[src/rtl/uart_pkg.sv]
// uart_pkg: shared definitions for the UART receive path.
//   BAUD_W     width of the bit-time (baud) value and bit-time counter
//   DATA_W     width of the received data word
//   FRAME_W    widest data+parity field captured from the line
//   rx_state_e receive state machine encoding
//   frame_bits number of serial bits between start and stop bits
package uart_pkg;

    localparam int BAUD_W  = 19;
    localparam int DATA_W  = 8;
    localparam int FRAME_W = 9;

    typedef enum logic [1:0] {
        ST_IDLE,
        ST_START,
        ST_DATA,
        ST_STOP
    } rx_state_e;

    // 7 or 8 data bits, plus one parity bit when enabled.
    function automatic logic [3:0] frame_bits(input logic eight, input logic pen);
        return 4'd7 + {3'b000, eight} + {3'b000, pen};
    endfunction

endpackage

[src/rtl/rx_bit_timer.sv]
// rx_bit_timer: bit-time counter for the UART receiver.
//   clk       system clock
//   reset     asynchronous active-high reset
//   clear     restart the count at 0 on the next edge
//   baud      bit time in clk cycles
//   half_hit  count has reached baud>>1 (centre of the start bit)
//   full_hit  count has reached baud-1 (one full bit time elapsed)
module rx_bit_timer
    import uart_pkg::*;
(
    input  logic              clk,
    input  logic              reset,
    input  logic              clear,
    input  logic [BAUD_W-1:0] baud,
    output logic              half_hit,
    output logic              full_hit
);

    logic [BAUD_W-1:0] count_q;
    logic [BAUD_W-1:0] count_d;

    always_comb begin
        count_d = count_q;
        if (clear) begin
            count_d = '0;
        end else if (count_q != {BAUD_W{1'b1}}) begin
            // Saturate rather than wrap so a stuck bit never aliases a hit.
            count_d = count_q + 1'b1;
        end
    end

    assign half_hit = (count_q == (baud >> 1));
    assign full_hit = (count_q == (baud - 1'b1));

    always_ff @(posedge clk or posedge reset) begin
        if (reset) begin
            count_q <= '0;
        end else begin
            count_q <= count_d;
        end
    end

endmodule

[src/rtl/receive_engine.sv]
// receive_engine: UART receiver with 7/8 data bits, optional odd/even parity.
//   clk, reset   system clock, asynchronous active-high reset
//   RX           serial input (idle high, asynchronous to clk)
//   baud         bit time in clk cycles
//   EIGHT/PEN/OHEL  8-bit data / parity enable / odd parity select
//   read0        host strobe consuming the current frame
//   UART_RDATA   last received data word
//   RXRDY        frame available; PERR/FERR/OVF status of that frame
module receive_engine
    import uart_pkg::*;
(
    input  logic              clk,
    input  logic              reset,
    input  logic              RX,
    input  logic [BAUD_W-1:0] baud,
    input  logic              EIGHT,
    input  logic              PEN,
    input  logic              OHEL,
    input  logic              read0,
    output logic [DATA_W-1:0] UART_RDATA,
    output logic              RXRDY,
    output logic              PERR,
    output logic              FERR,
    output logic              OVF
);

    rx_state_e          state_q, state_d;
    logic               rx_meta_q, rxs_q;
    logic [3:0]         bit_cnt_q, bit_cnt_d;
    logic [FRAME_W-1:0] frame_q, frame_d;
    logic [DATA_W-1:0]  rdata_q, rdata_d;
    logic               rxrdy_q, rxrdy_d;
    logic               perr_q, perr_d;
    logic               ferr_q, ferr_d;
    logic               ovf_q, ovf_d;

    logic               tmr_clear;
    logic               half_hit, full_hit;
    logic               frame_done;
    logic [3:0]         nbits;
    logic [DATA_W-1:0]  data_bits;
    logic               parity_bit;

    rx_bit_timer u_timer (
        .clk      (clk),
        .reset    (reset),
        .clear    (tmr_clear),
        .baud     (baud),
        .half_hit (half_hit),
        .full_hit (full_hit)
    );

    assign nbits = frame_bits(EIGHT, PEN);

    // Data sits at frame_q[6:0] / [7:0]; the parity bit follows the last data bit.
    assign data_bits  = {frame_q[7] & EIGHT, frame_q[6:0]};
    assign parity_bit = EIGHT ? frame_q[8] : frame_q[7];

    always_comb begin
        state_d    = state_q;
        bit_cnt_d  = bit_cnt_q;
        frame_d    = frame_q;
        rdata_d    = rdata_q;
        rxrdy_d    = rxrdy_q;
        perr_d     = perr_q;
        ferr_d     = ferr_q;
        ovf_d      = ovf_q;
        tmr_clear  = 1'b0;
        frame_done = 1'b0;

        case (state_q)
            ST_IDLE: begin
                tmr_clear = 1'b1;
                if (!rxs_q) begin
                    state_d = ST_START;
                end
            end
            ST_START: begin
                if (half_hit) begin
                    tmr_clear = 1'b1;
                    if (!rxs_q) begin
                        state_d   = ST_DATA;
                        bit_cnt_d = 4'd0;
                        frame_d   = '0;
                    end else begin
                        state_d = ST_IDLE;  // glitch, not a real start bit
                    end
                end
            end
            ST_DATA: begin
                if (full_hit) begin
                    tmr_clear          = 1'b1;
                    frame_d[bit_cnt_q] = rxs_q;
                    if (bit_cnt_q == nbits - 4'd1) begin
                        state_d = ST_STOP;
                    end else begin
                        bit_cnt_d = bit_cnt_q + 4'd1;
                    end
                end
            end
            ST_STOP: begin
                if (full_hit) begin
                    tmr_clear  = 1'b1;
                    frame_done = 1'b1;
                    state_d    = ST_IDLE;
                end
            end
            default: begin
                tmr_clear = 1'b1;
                state_d   = ST_IDLE;
            end
        endcase

        // A completing frame wins over a simultaneous host read.
        if (frame_done) begin
            rdata_d = data_bits;
            rxrdy_d = 1'b1;
            perr_d  = PEN & (^data_bits ^ parity_bit ^ OHEL);
            ferr_d  = ~rxs_q;
            ovf_d   = rxrdy_q & ~read0;
        end else if (read0) begin
            rxrdy_d = 1'b0;
            perr_d  = 1'b0;
            ferr_d  = 1'b0;
            ovf_d   = 1'b0;
        end
    end

    always_ff @(posedge clk or posedge reset) begin
        if (reset) begin
            state_q   <= ST_IDLE;
            rx_meta_q <= 1'b1;
            rxs_q     <= 1'b1;
            bit_cnt_q <= 4'd0;
            frame_q   <= '0;
            rdata_q   <= '0;
            rxrdy_q   <= 1'b0;
            perr_q    <= 1'b0;
            ferr_q    <= 1'b0;
            ovf_q     <= 1'b0;
        end else begin
            state_q   <= state_d;
            rx_meta_q <= RX;
            rxs_q     <= rx_meta_q;
            bit_cnt_q <= bit_cnt_d;
            frame_q   <= frame_d;
            rdata_q   <= rdata_d;
            rxrdy_q   <= rxrdy_d;
            perr_q    <= perr_d;
            ferr_q    <= ferr_d;
            ovf_q     <= ovf_d;
        end
    end

    assign UART_RDATA = rdata_q;
    assign RXRDY      = rxrdy_q;
    assign PERR       = perr_q;
    assign FERR       = ferr_q;
    assign OVF        = ovf_q;

endmodule

[config.mk]
export PLATFORM = asap7
export DESIGN_NAME = receive_engine
export DESIGN_NICKNAME = d
export VERILOG_FILES = /design/src/rtl/uart_pkg.sv /design/src/rtl/rx_bit_timer.sv /design/src/rtl/receive_engine.sv
export SDC_FILE = /design/constraint.sdc
export NUM_CORES = 1
export LEC_CHECK = 0
export ABC_CLOCK_PERIOD_IN_PS = 731
export BUFFER_PORTS_ARGS = -buffer_cell BUFx4_ASAP7_75t_R
export CORE_MARGIN = 3
export CORE_UTILIZATION = 60
export CORNER = WC
export CTS_CLUSTER_DIAMETER = 20
export DETAILED_ROUTE_END_ITERATION = 8
export GPL_TIMING_DRIVEN = 1
export PLACE_DENSITY_LB_ADDON = 0.1
export SLEW_MARGIN = 20
export SYNTH_ARGS = -nofsm -noshare
export SYNTH_HDL_FRONTEND = slang
export SYNTH_SLANG_ARGS = --single-unit
[constraint.sdc]
# times in ps, capacitances in fF
create_clock -name clk -period 731 [get_ports clk]
set_clock_uncertainty 10 [all_clocks]
set_input_delay 73.1 -clock clk [delete_from_list [all_inputs] [get_ports clk]]
set_output_delay 73.1 -clock clk [all_outputs]
set_load 5 [all_outputs]
# After elaboration in Yosys (flattened, before gate mapping)
# Cells that the tools add are included.
[op_classes]
div = 0
n_addsub = 6
n_reduce_logical = 10
mul = 0
n_lt_le_gt_ge = 2
eq_ne = 14
muxes = 31
shift = 0
bitwise = 7
[ops]
columns = ["cell", "count"]
rows = [
  ["two-way mux 19 bit", 2],
  ["two-way mux 9 bit", 3],
  ["adder 19 x 1 -> 19 bit, second input constant", 1],
  ["equality test 19 x 18 -> 1 bit", 1],
  ["equality test 19 bit", 1],
  ["inequality test 19 bit, second input constant", 1],
  ["subtractor 19 x 1 -> 19 bit, second input constant", 1],
  ["one-hot mux 9 bit (2 select lines)", 1],
  ["two-way mux 4 bit", 4],
  ["inequality test 2 bit, second input constant", 7],
  ["two-way mux 2 bit", 6],
  ["two-way mux 1 bit", 10],
  ["AND reduction 5 bit", 2],
  ["bitwise mux 9 bit", 1],
  ["one-hot mux 2 bit (4 select lines)", 1],
  ["one-hot mux 4 bit (2 select lines)", 1],
  ["XOR reduction 8 bit", 1],
  ["nonzero test 2 bit", 3],
  ["less-than comparator 4 x 5 -> 1 bit, second input constant", 1],
  ["adder 3 x 1 -> 4 bit, first input constant", 1],
  ["adder 4 x 1 -> 4 bit", 1],
  ["adder 4 x 1 -> 4 bit, second input constant", 1],
  ["demux 1 bit (select 4 bit)", 1],
  ["equality test 2 bit, second input constant", 2],
  ["other kinds (12)", 16],
]
[totals]
mem_bits_ro = 0
ram_bits = 0
word_cells = 81
n_memories = 0
input_bits = 26
out_inout_bits = 12
latch_bits = 0
regBits = 48

# Logic depth before layout (Yosys ltp)
# Gate-level depths: netlist of run 1.
[depth]
ltp_word = 7
depth_mapped = 10
mapped_depth_nobuf = 8

# By module
# From an unflattened synthesis of run 1, not the netlist that was laid out.
[unflattened]
cells_unflattened = 373
area_unflattened_um2 = 51.730
[by_module_without_submodules]
columns = ["mod", "cells_each", "n_inst", "area_each_um2"]
rows = [
  ["rx_bit_timer", 206, 1, 28.066],
  ["receive_engine", 167, 1, 23.663],
]

# Worst setup path before layout of run 1
# No wires, ideal clock.
[synth_timing]
path_kind = "input -> register"
startpoint = "input baud[5]"
endpoint = "register u_timer.count_q[13]"
path_stages = 10
setup_time_ps = 34.3
n_path_buf = 2
t_arrival_ps = 577.1
path_slack_ps = 109.5
path_cell_list = "BUFx6f -> OR5x1 -> OR3x1 -> OR3x1 -> XNOR2x1 -> OA211x2 -> AND2x4 -> OAI21x1 -> BUFx3 -> AND3x4"
[synth_between]
elab_chain_cells = 5
elab_cells_between_ends = 8
cone_classes = "add/sub: 1; eq/ne: 2; mux: 4; reduce/logical: 1"
[synth_rtl]
columns = ["item", "line_no", "rtl"]
rows = [
  ["from (decl)", "receive_engine.sv:15", "input logic [BAUD_W-1:0] baud,"],
  ["subtractor 19 x 1 -> 19 bit", "rx_bit_timer.sv:33", "assign full_hit = (count_q == (baud - 1'b1));"],
  ["equality test 19 bit", "rx_bit_timer.sv:33", ""],
  ["two-way mux 1 bit", "receive_engine.sv:91, receive_engine.sv:102", ""],
  ["one-hot mux 1 bit (3 select lines) (*)", "receive_engine.sv:71", "case (state_q)"],
  ["two-way mux 19 bit or nonzero test 2 bit (tied branches)", "-", ""],
  ["to (signal assigned)", "rx_bit_timer.sv:39", "count_q <= count_d;"],
  ["to (decl)", "rx_bit_timer.sv:19", "logic [BAUD_W-1:0] count_q;"],
]
# Every way passes the cells marked *; elsewhere a longest branch is shown, timed or not.
# A chain may end at the register's enable or synchronous reset.

# Final worst setup path of run 1
[layout_timing]
startpoint = "register u_timer.count_q[14]"
endpoint = "register bit_cnt_q[1]"
[layout_between]
elab_chain_cells = 3
elab_cells_between_ends = 5
cone_classes = "eq/ne: 4; reduce/logical: 1"
[layout_rtl]
columns = ["item", "line_no", "rtl"]
rows = [
  ["equality test 19 bit or equality test 19 x 18 -> 1 bit (tied branches)", "rx_bit_timer.sv:33, rx_bit_timer.sv:32", ""],
  ["inequality test 2 bit (no source line)", "-", ""],
  ["AND reduction 5 bit (no source line) (*)", "-", ""],
  ["to (signal assigned)", "receive_engine.sv:145", "bit_cnt_q <= bit_cnt_d;"],
  ["to (decl)", "receive_engine.sv:29", "logic [3:0] bit_cnt_q, bit_cnt_d;"],
]
# Marked as above.

==> flow_metrics.env, run 1 <==
export IMPL_fin_tns_setup_ps=0
export IMPL_synth_seq_area_share=0.344
export IMPL_dp_cells=516
export IMPL_p_clk_frac=0.252
export IMPL_arrival_ps=683
export IMPL_rsz0062_at_grt="no"
export IMPL_path_max_fanout=7
export IMPL_worst_path_buf_inv=0
export IMPL_netSwitchingPower_mw=0.0559
export IMPL_firstDrtPassIters=3
export IMPL_power_mw=0.138
export IMPL_diodes=0
export IMPL_max_freq_mhz=1580
export IMPL_power_density_mw_per_mm2=2270
export IMPL_num_nets_final=488
export IMPL_drt_iter0_drc=108
export IMPL_worstSetupStartpoint="u_timer.count_q[14]"
export IMPL_io_pins=38
export IMPL_ys_seq_elements=48
export IMPL_cp_top_family="simple AND/OR/NAND/NOR gates"
export IMPL_grt_pass1_wl_um=1680
export IMPL_vias=3797
export IMPL_drc=0
export IMPL_worstMarginPinSlew_ps=193
export IMPL_dieArea_um2=237
export IMPL_yosys_area_top_type="DFFASRHQNx1"
export IMPL_cts_max_path_buffers=2
export IMPL_cp_common_cell="AND5x1"
export IMPL_hold_path_class="in2async"
export IMPL_maxSlewHeadroom=0.395
export IMPL_wl_um=1050
export IMPL_grtUsageTotal=0.0536
export IMPL_internal_power_mw=0.0814
export IMPL_sw_frac_of_total=0.405
export IMPL_drive_above_1_share=0.348
export IMPL_end_kind="flip-flop"
export IMPL_status="completed"
export IMPL_grt_max_degree=38
export IMPL_startpoint_type="flip-flop"
export IMPL_drv_slew=0
export IMPL_wire_per_inst_um=1.99
export IMPL_synth_main_ff_cell="DFFASRHQNx1"
export IMPL_chipHeight_um=15.4
export IMPL_power_frac_comb=0.396
export IMPL_synthDistinctLibCells=38
export IMPL_grt_pass1_vias=3349
export IMPL_start_util=0.635
export IMPL_die_w_um=15.4
export IMPL_period_needed_ps=632
export IMPL_power_frac_seq=0.352
export IMPL_viasPerCell=7.18
export IMPL_synth_top_area_share=0.344
export IMPL_area_delta_synth_final_pct=15.0
export IMPL_nFillCells=449
export IMPL_ys_warn_count=1
export IMPL_cpPeakStageDelay_ps=143
export IMPL_cp_slowest_cell="DFFASRHQNx1"
export IMPL_ctsHtreeMaxLevel=2
export IMPL_cp_cell_sequence="XOR2x2 -> AND5x1 -> AND4x1 -> AND5x1 -> OR3x1 -> AND2x2 -> AND5x1 -> AO221x1"
export IMPL_path_clk_slew_ps=68
export IMPL_min_period_over_period=0.864
export IMPL_maxCapViolCount=0
export IMPL_peakVddDrop_mv=1.19
export IMPL_dp_hpwl_um=851
export IMPL_yosys_top_cells_area="DFFASRHQNx1 34%, XOR2x2 8.5%, XNOR2x2 6.4%, INVx1 4.1%, AND3x1 4.0%"
export IMPL_insertion_delay_ps=88
export IMPL_required_ps=782
export IMPL_syn_area_um2=52.9
export IMPL_port_buffers=37
export IMPL_netlist_instances=382
export IMPL_rows=33
export IMPL_finalSetupViolations=0
export IMPL_synthArstFlopShare=1.00
export IMPL_cts_tree="built"
export IMPL_post_cts_setup_buffers=0
export IMPL_layout_cells_non_filler=529
export IMPL_coreArea_um2=83.2
export IMPL_gr_total_overflow=0
export IMPL_clkSinkCount=48
export IMPL_root_buffer="BUFx2"
export IMPL_r2r_start="u_timer.count_q[14]"
export IMPL_syn_avg_cell_area_um2=0.138
export IMPL_finalHoldViolCount=0
export IMPL_p_leak_nw=654
export IMPL_ant_nets=0
export IMPL_numCtsBuffers=5
export IMPL_finalWeightedCongestion=0.544
export IMPL_worstSetupPathType="reg2reg"
-- worst reg2reg max path: stages, from the launching register on --
cell and delay [ps]:
DFFASRHQNx1 143, XOR2x2 68, AND5x1 61, AND4x1 47
AND5x1 65, OR3x1 61, AND2x2 55, AND5x1 64
AO221x1 33
-- cell usage after synthesis (2+ instances only) --
| cell | count |
|---|---|
| INVx1 | 49 |
| DFFASRHQNx1 | 48 |
| XOR2x2 | 28 |
| AND3x1 | 24 |
| NAND2x1 | 22 |
| XNOR2x2 | 21 |
| OR3x1 | 20 |
| AND2x2 | 17 |
| BUFx2 | 17 |
| OA21x2 | 16 |
| OAI21x1 | 15 |
| OR4x1 | 13 |
| AND4x1 | 11 |
| AO221x1 | 10 |
| AOI211x1 | 8 |
| AND5x1 | 7 |
| AO21x1 | 7 |
| OR2x2 | 7 |
| OA211x2 | 6 |
| NOR3x1 | 5 |
| OR5x1 | 5 |
| NOR2x1 | 4 |
| BUFx3 | 3 |
| AND3x4 | 2 |
| AOI21x1 | 2 |
| AOI22x1 | 2 |
| OA22x2 | 2 |
-- power groups by stage --
stage | Combinational [mW] | Sequential (mW) | Clock, mW
after floorplan | 0.0502 | 0.0451 | 0
after global placement | 0.0527 | 0.0498 | 0
after detailed placement | 0.0537 | 0.0499 | 0
after CTS | 0.0539 | 0.0486 | 0.0351
after global routing | 0.0574 | 0.0490 | 0.0369
final | 0.0546 | 0.0486 | 0.0348
-- final timing paths --
path | end | slack [ps] | cells after the start
worst min register to register | rxs_q | 57 | 1
worst max-delay path | bit_cnt_q[1] | 99 | 8
worst min-delay path | UART_RDATA[6] | 13 | 3
min in group clk | RXRDY | 15 | 3
worst max register to register | bit_cnt_q[1] | 99 | 8
max in group asynchronous | frame_q[6] | 547 | 5
-- metal layers --
layer	GRT usage	wire length, um
M5	0.0179	46
M3	0.100	495
M7	0	0
M4	0.0158	112
M2	0.127	399
M6	0	0
-- final cells by class --
cell class	count	area [um2]	share of cell area
clock buffer	7	0.744	0.0122
clock inverter	1	0.117	0.00192
inverter	49	2.16	0.0355
multi-input combinational	263	30.9	0.507
sequential	48	18.2	0.299
tap	66	1.92	0.0316
tie	48	2.10	0.0345
timing repair buffer	47	4.74	0.0779
-- placed cells by master, fill, tap and decap left out, types with 2 or more instances in the layout --
master	Yosys	final
BUFx3	3	2
BUFx2	17	11
AOI21x1	2	2
TIEHIx1	1	48
OA21x2	16	16
OA22x2	2	2
AO221x1	10	10
AND4x1	11	11
OR3x1	20	20
AOI22x1	2	2
AND5x1	7	7
AND3x1	24	24
OAI21x1	15	15
OA211x2	6	6
AOI211x1	8	8
NOR2x1	4	4
OR4x1	13	13
BUFx4	0	37
INVx1	49	48
AND3x4	2	2
BUFx10	0	2
XOR2x2	28	28
NAND2x1	22	22
OR5x1	5	5
AO21x1	7	7
OR2x2	7	7
NOR3x1	5	5
XNOR2x2	21	21
AND2x2	17	17
DFFASRHQNx1	48	48
-- metrics by stage --
| stage | worst slack [ps] | instance area, um2 | hold WS (ps) | utilization |
|---|---|---|---|---|
| finish | 99.5 | 60.8 | 13.0 | 0.731 |
| global route | 86.2 | 60.8 | 8.42 | 0.731 |
| CTS | 104 | 60.4 | 13.5 | 0.726 |
| detailed placement | 63.3 | 59.4 | 59.9 | 0.714 |
| global placement | 74.5 | 59.4 | 58.3 | 0.714 |
| floorplan | 110 | 55.0 | 44.2 | - |
-- cell families after synthesis --
logic type	count (synthesis)	share of synthesized area
and+or+nand+nor	138	0.254
AOI/OAI and AO/OA	74	0.175
buffers and inverters	70	0.0717
xor gates and xnor gates	50	0.152
DFF	48	0.344
adders and majority gates	1	0.00248
other	1	0.000827
-- registers in the layout (all words and copies together) (netlist names) --
signal and flops:
bit_cnt_q 4, u_timer.count_q 19, UART_RDATA 8, rxs_q 1, OVF 1, frame_q 9
state_q 2, rx_meta_q 1, FERR 1, PERR 1, RXRDY 1
-- repair_timing --
item	4_1_cts	5_1_grt
hold endpoints to repair	1	8
hold buffers	2	1
gates resized for setup	0	0
Power figures use the tool's default switching activity.
==> run 2: changes to the inputs <==
- CORE_MARGIN: 3 -> 1
- RECOVER_POWER: unset -> 50
- REMOVE_ABC_BUFFERS: unset -> 1
==> run 2 against run 1 <==
Effect of this change:
- the flow now finishes with violations (max-slew violations)
- utilization is 2.5 points lower
- first-iteration DRC count did not move
- die area shrank 45%
- sequential share of layout area grew 0.13 points
- routed wire length shrank 4.2%
- flip-flop and latch count stayed put
- non-clock buffer count down 2
- critical path depth stayed put
- largest cell class unchanged
==> flow_metrics.env, run 2 (synthesized netlist as in run 1, its figures left out) <==
export IMPL_rows=34
export IMPL_root_buffer="BUFx2"
export IMPL_hold_path_class="in2reg"
export IMPL_viasPerCell=7.26
export IMPL_drc=0
export IMPL_pre_cts_slack_ps=66.3
export IMPL_ctsHtreeMaxLevel=2
export IMPL_die_w_um=11.4
export IMPL_clkSinkCount=48
export IMPL_num_nets_final=486
export IMPL_dp_hpwl_um=793
export IMPL_top_usage_layer="M2"
export IMPL_drive_above_1_share=0.343
export IMPL_insertion_delay_ps=88
export IMPL_holdWs_ps=14.9
export IMPL_peakVddDrop_mv=1.11
export IMPL_use_m3=0.203
export IMPL_gr_total_overflow=0
export IMPL_arrival_ps=687
export IMPL_wl_um=1010
export IMPL_worst_slack_ps=96.3
export IMPL_coreArea_um2=85.8
export IMPL_path_max_fanout=7
export IMPL_area_delta_synth_final_pct=14.5
export IMPL_finalHoldViolCount=0
export IMPL_drv_slew=31
export IMPL_fin_tns_setup_ps=0
export IMPL_min_period_over_period=0.868
export IMPL_gr_usage_m2=0.241
export IMPL_start_util=0.617
export IMPL_reg2reg_slack_ps=96
export IMPL_grt_pass1_vias=3550
export IMPL_r2r_cells=8
export IMPL_dieArea_um2=130
export IMPL_chipHeight_um=11.4
export IMPL_min_from="read0"
export IMPL_largest_reg_flops=19
export IMPL_required_ps=783
export IMPL_wire_per_inst_um=1.91
export IMPL_port_buffers=37
export IMPL_status="finished with violations"
export IMPL_firstDrtPassIters=3
export IMPL_finalSetupViolations=0
export IMPL_cts_tree="built"
export IMPL_power_density_mw_per_mm2=2180
export IMPL_gr_usage_m4=0.0201
export IMPL_holdPathStages=3
export IMPL_diodes=0
export IMPL_vias=3838
export IMPL_worstMarginPinSlew_ps=394
export IMPL_final_common_cell="INVx1"
export IMPL_period_needed_ps=635
export IMPL_grt_pass1_wl_um=1650
export IMPL_io_pins=38
export IMPL_largest_register="u_timer.count_q"
export IMPL_drt_iter0_drc=108
export IMPL_finalWeightedCongestion=0.566
export IMPL_maxCapViolCount=0
export IMPL_end_kind="flip-flop"
export IMPL_numCtsBuffers=5
export IMPL_grtUsageTotal=0.0995
export IMPL_r2r_start="u_timer.count_q[11]"
export IMPL_power_mw=0.132
export IMPL_maxSlewHeadroom=-0.231
export IMPL_hold_end="RXRDY"
export IMPL_layout_common_cells="49 x INVx1, 48 x DFFASRHQNx1, 48 x TIEHIx1"
export IMPL_p_leak_nw=648
export IMPL_path_clk_slew_ps=70
export IMPL_grt_max_degree=31
export IMPL_startpoint_type="flip-flop"
export IMPL_max_freq_mhz=1580
export IMPL_violations="max-slew violations"
export IMPL_cts_max_path_buffers=2
export IMPL_ant_nets=0
export IMPL_worstReg2RegEnd="bit_cnt_q[2]"
export IMPL_worstSetupPathType="reg2reg"
export IMPL_rsz0062_at_grt="no"
run 2: changes by cell type in the layout (fill, tap and decap cells not counted), sizes merged:
cell,change
CKINVDC,+1
BUF,-4
INV,+1
run 2: through the flow:
step / instance area [um2] / utilization / cells
finish: 60.6 / 0.706 / 529
global route: 60.6 / 0.706 / 529
CTS: 60.6 / 0.707 / 529
detailed placement: 59.6 / 0.695 / 519
global placement: 59.6 / 0.695 / 519
floorplan: 53.3 / - / 408
run 2: worst max path at each step:
| stage | from | end | slack, ps | depth (start not counted) |
|---|---|---|---|---|
| floorplan | baud[0] | PERR | 44 | 8 |
| global placement | baud[0] | u_timer.count_q[17] | 73 | 10 |
| detailed placement | baud[0] | u_timer.count_q[17] | 66 | 10 |
| CTS | u_timer.count_q[11] | bit_cnt_q[1] | 103 | 8 |
| global route | u_timer.count_q[11] | bit_cnt_q[2] | 83 | 8 |
| finish | u_timer.count_q[11] | bit_cnt_q[2] | 96 | 8 |
run 2: critical path, stage by stage, from the launching register on:
cell	delay [ps]
DFFASRHQNx1	147
XOR2x2	67
AND4x1	44
AND5x1	62
AND5x1	65
OR3x1	61
AND2x2	55
AND5x1	64
AO221x1	33
run 2: layout make-up:
class | instances | area (um2)
Inverter | 49 | 2.14
Timing Repair Buffer | 45 | 4.46
Clock buffer | 5 | 0.365
Sequential cell | 48 | 18.2
Tap cell | 68 | 1.98
Multi-Input combinational cell | 263 | 30.9
Clock inverter | 3 | 0.467
Tie cell | 48 | 2.10
Fill cell | 472 | 25.2
run 2: report_power, final:
group | leakage, nW | switching (mW) | internal (mW) | total [mW]
combinational | 548 | 0.0287 | 0.0254 | 0.0547
sequential | 91.0 | 0.00745 | 0.0411 | 0.0486
clock | 8.73 | 0.0210 | 0.00753 | 0.0285
run 2: timing repair:
item | CTS | global route
setup buffers | 0 | 0
hold buffers | 2 | 0
resized for setup | 0 | 0
hold endpoints to repair | 1 | 0
run 2: metal layers:
layer	wire length, um	vias up
M7	0	-
M6	0	0
M5	23	0
M4	93	26
M3	506	211
M2	386	2163
M1	-	1438
==> run 3: changes to the inputs <==
- CORE_UTILIZATION: 60 -> 62
- CTS_BUF_LIST: unset -> BUFx4_ASAP7_75t_R BUFx8_ASAP7_75t_R
==> run 3 against run 2 <==
Effect of this change:
- the run still ends with max-slew violations unresolved
- hold slack worse by 6.1 ps
- routed wire length fell by 0.89%
- die area down 2.7%
- via count fell by 1.1%
- non-clock buffer count shrank 2
- critical path depth unchanged
- highest routed layer unchanged
- setup slack better by 0.29 ps
- register-to-register slack about the same
==> flow_metrics.env, run 3 (synthesized netlist as in run 1, its figures left out) <==
export IMPL_drt_iter0_drc=103
export IMPL_holdWs_ps=8.82
export IMPL_die_w_um=11.2
export IMPL_ant_nets=0
export IMPL_num_nets_final=484
export IMPL_arrival_ps=683
export IMPL_ctsHtreeMaxLevel=2
export IMPL_worstSetupPathType="reg2reg"
export IMPL_dieArea_um2=126
export IMPL_wl_um=1000
export IMPL_finalWeightedCongestion=0.580
export IMPL_grt_pass1_vias=3466
export IMPL_start_util=0.647
export IMPL_hold_path_class="in2reg"
export IMPL_root_buffer="BUFx4"
export IMPL_final_common_cell="INVx1"
export IMPL_vias=3794
export IMPL_numCtsBuffers=5
export IMPL_wire_per_inst_um=1.91
export IMPL_finalSetupViolations=0
export IMPL_place_area_um2=59.5
export IMPL_p_leak_nw=647
export IMPL_m4_length_um=87
export IMPL_end_kind="flip-flop"
export IMPL_pre_cts_slack_ps=71.8
export IMPL_finalHoldViolCount=0
export IMPL_grtUsageTotal=0.0993
export IMPL_insertion_delay_ps=85
export IMPL_area_delta_synth_final_pct=14.0
export IMPL_period_needed_ps=634
export IMPL_post_cts_setup_buffers=0
export IMPL_max_freq_mhz=1580
export IMPL_drc=0
export IMPL_maxSlewHeadroom=-0.00902
export IMPL_firstDrtPassIters=4
export IMPL_rsz0062_at_grt="no"
export IMPL_status="finished with violations"
export IMPL_io_pins=38
export IMPL_min_period_over_period=0.868
export IMPL_drive_above_1_share=0.340
export IMPL_port_buffers=37
export IMPL_gr_total_overflow=0
export IMPL_maxCapViolCount=0
export IMPL_clkSinkCount=48
export IMPL_final_util=0.737
export IMPL_required_ps=780
export IMPL_largest_reg_flops=19
export IMPL_drt_m2_wl_um=395
export IMPL_power_mw=0.136
export IMPL_path_max_fanout=8
export IMPL_worstMarginPinSlew_ps=323
export IMPL_power_density_mw_per_mm2=2250
export IMPL_largest_register="u_timer.count_q"
export IMPL_fin_tns_setup_ps=0
export IMPL_rows=33
export IMPL_postLayoutCellArea_um2=60.3
export IMPL_cts_resized_gates=0
export IMPL_grt_max_degree=26
export IMPL_layout_common_cells="49 x INVx1, 48 x DFFASRHQNx1, 48 x TIEHIx1"
export IMPL_diodes=0
export IMPL_cts_tree="built"
export IMPL_chipHeight_um=11.2
export IMPL_peakVddDrop_mv=0.937
export IMPL_dp_hpwl_um=780
export IMPL_drv_slew=26
export IMPL_cts_hold_buf=1
export IMPL_viasPerCell=7.23
export IMPL_coreArea_um2=81.8
export IMPL_wl_m3_um=488
export IMPL_worst_slack_ps=96.6
export IMPL_cts_max_path_buffers=2
export IMPL_path_clk_slew_ps=45
export IMPL_layout_cells_non_filler=525
export IMPL_violations="max-slew violations"
export IMPL_startpoint_type="flip-flop"
export IMPL_grt_pass1_wl_um=1630
export IMPL_dp_cells=516
## run 3: cell count changes in the layout (fill, tap and decap cells not counted), sizes merged
cell / delta
BUF: -2
INV: +1
CKINVDC: -1
## run 3: final timing paths
| kind | start | endpoint | slack, ps | cells after the start |
|---|---|---|---|---|
| worst max-delay path | u_timer.count_q[0] | bit_cnt_q[1] | 97 | 8 |
| min in group asynchronous | reset | u_timer.count_q[17] | 71 | 2 |
| max in group asynchronous | reset | rx_meta_q | 391 | 3 |
| worst max register to register | u_timer.count_q[0] | bit_cnt_q[1] | 97 | 8 |
| worst min register to register | rx_meta_q | rxs_q | 59 | 1 |
| worst min-delay path | RX | rx_meta_q | 9 | 2 |
## run 3: where the power goes
group / internal [mW] / switching, mW
clock network: 0.0116 / 0.0212
registers: 0.0411 / 0.00770
logic: 0.0254 / 0.0281
## run 3: area by class of cell
| cell class | instances | area (um2) |
|---|---|---|
| inverters | 49 | 2.14 |
| multi-input cells | 263 | 30.9 |
| well taps | 66 | 1.92 |
| repair buffers | 43 | 4.30 |
| flip-flops and latches | 48 | 18.2 |
| clock buffers | 5 | 0.510 |
| clock inverters | 3 | 0.277 |
| fillers | 419 | 21.5 |
| tie cells | 48 | 2.10 |
## run 3: critical path, cell delays in order, from the launching register on
cell and delay, ps:
DFFASRHQNx1 141, XOR2x2 67, AND5x1 60, AND4x1 46
AND5x1 65, OR3x1 61, AND2x2 55, AND5x1 66
AO221x1 35
## run 3: per-layer routing
metal / vias to the layer above / track usage / share of wire
M6: 0 / 0 / 0
M7: - / 0 / 0
M1: 1434 / - / -
M5: 0 / 0.0238 / 0.029
M2: 2093 / 0.245 / 0.39
M3: 238 / 0.197 / 0.49
M4: 29 / 0.0203 / 0.087
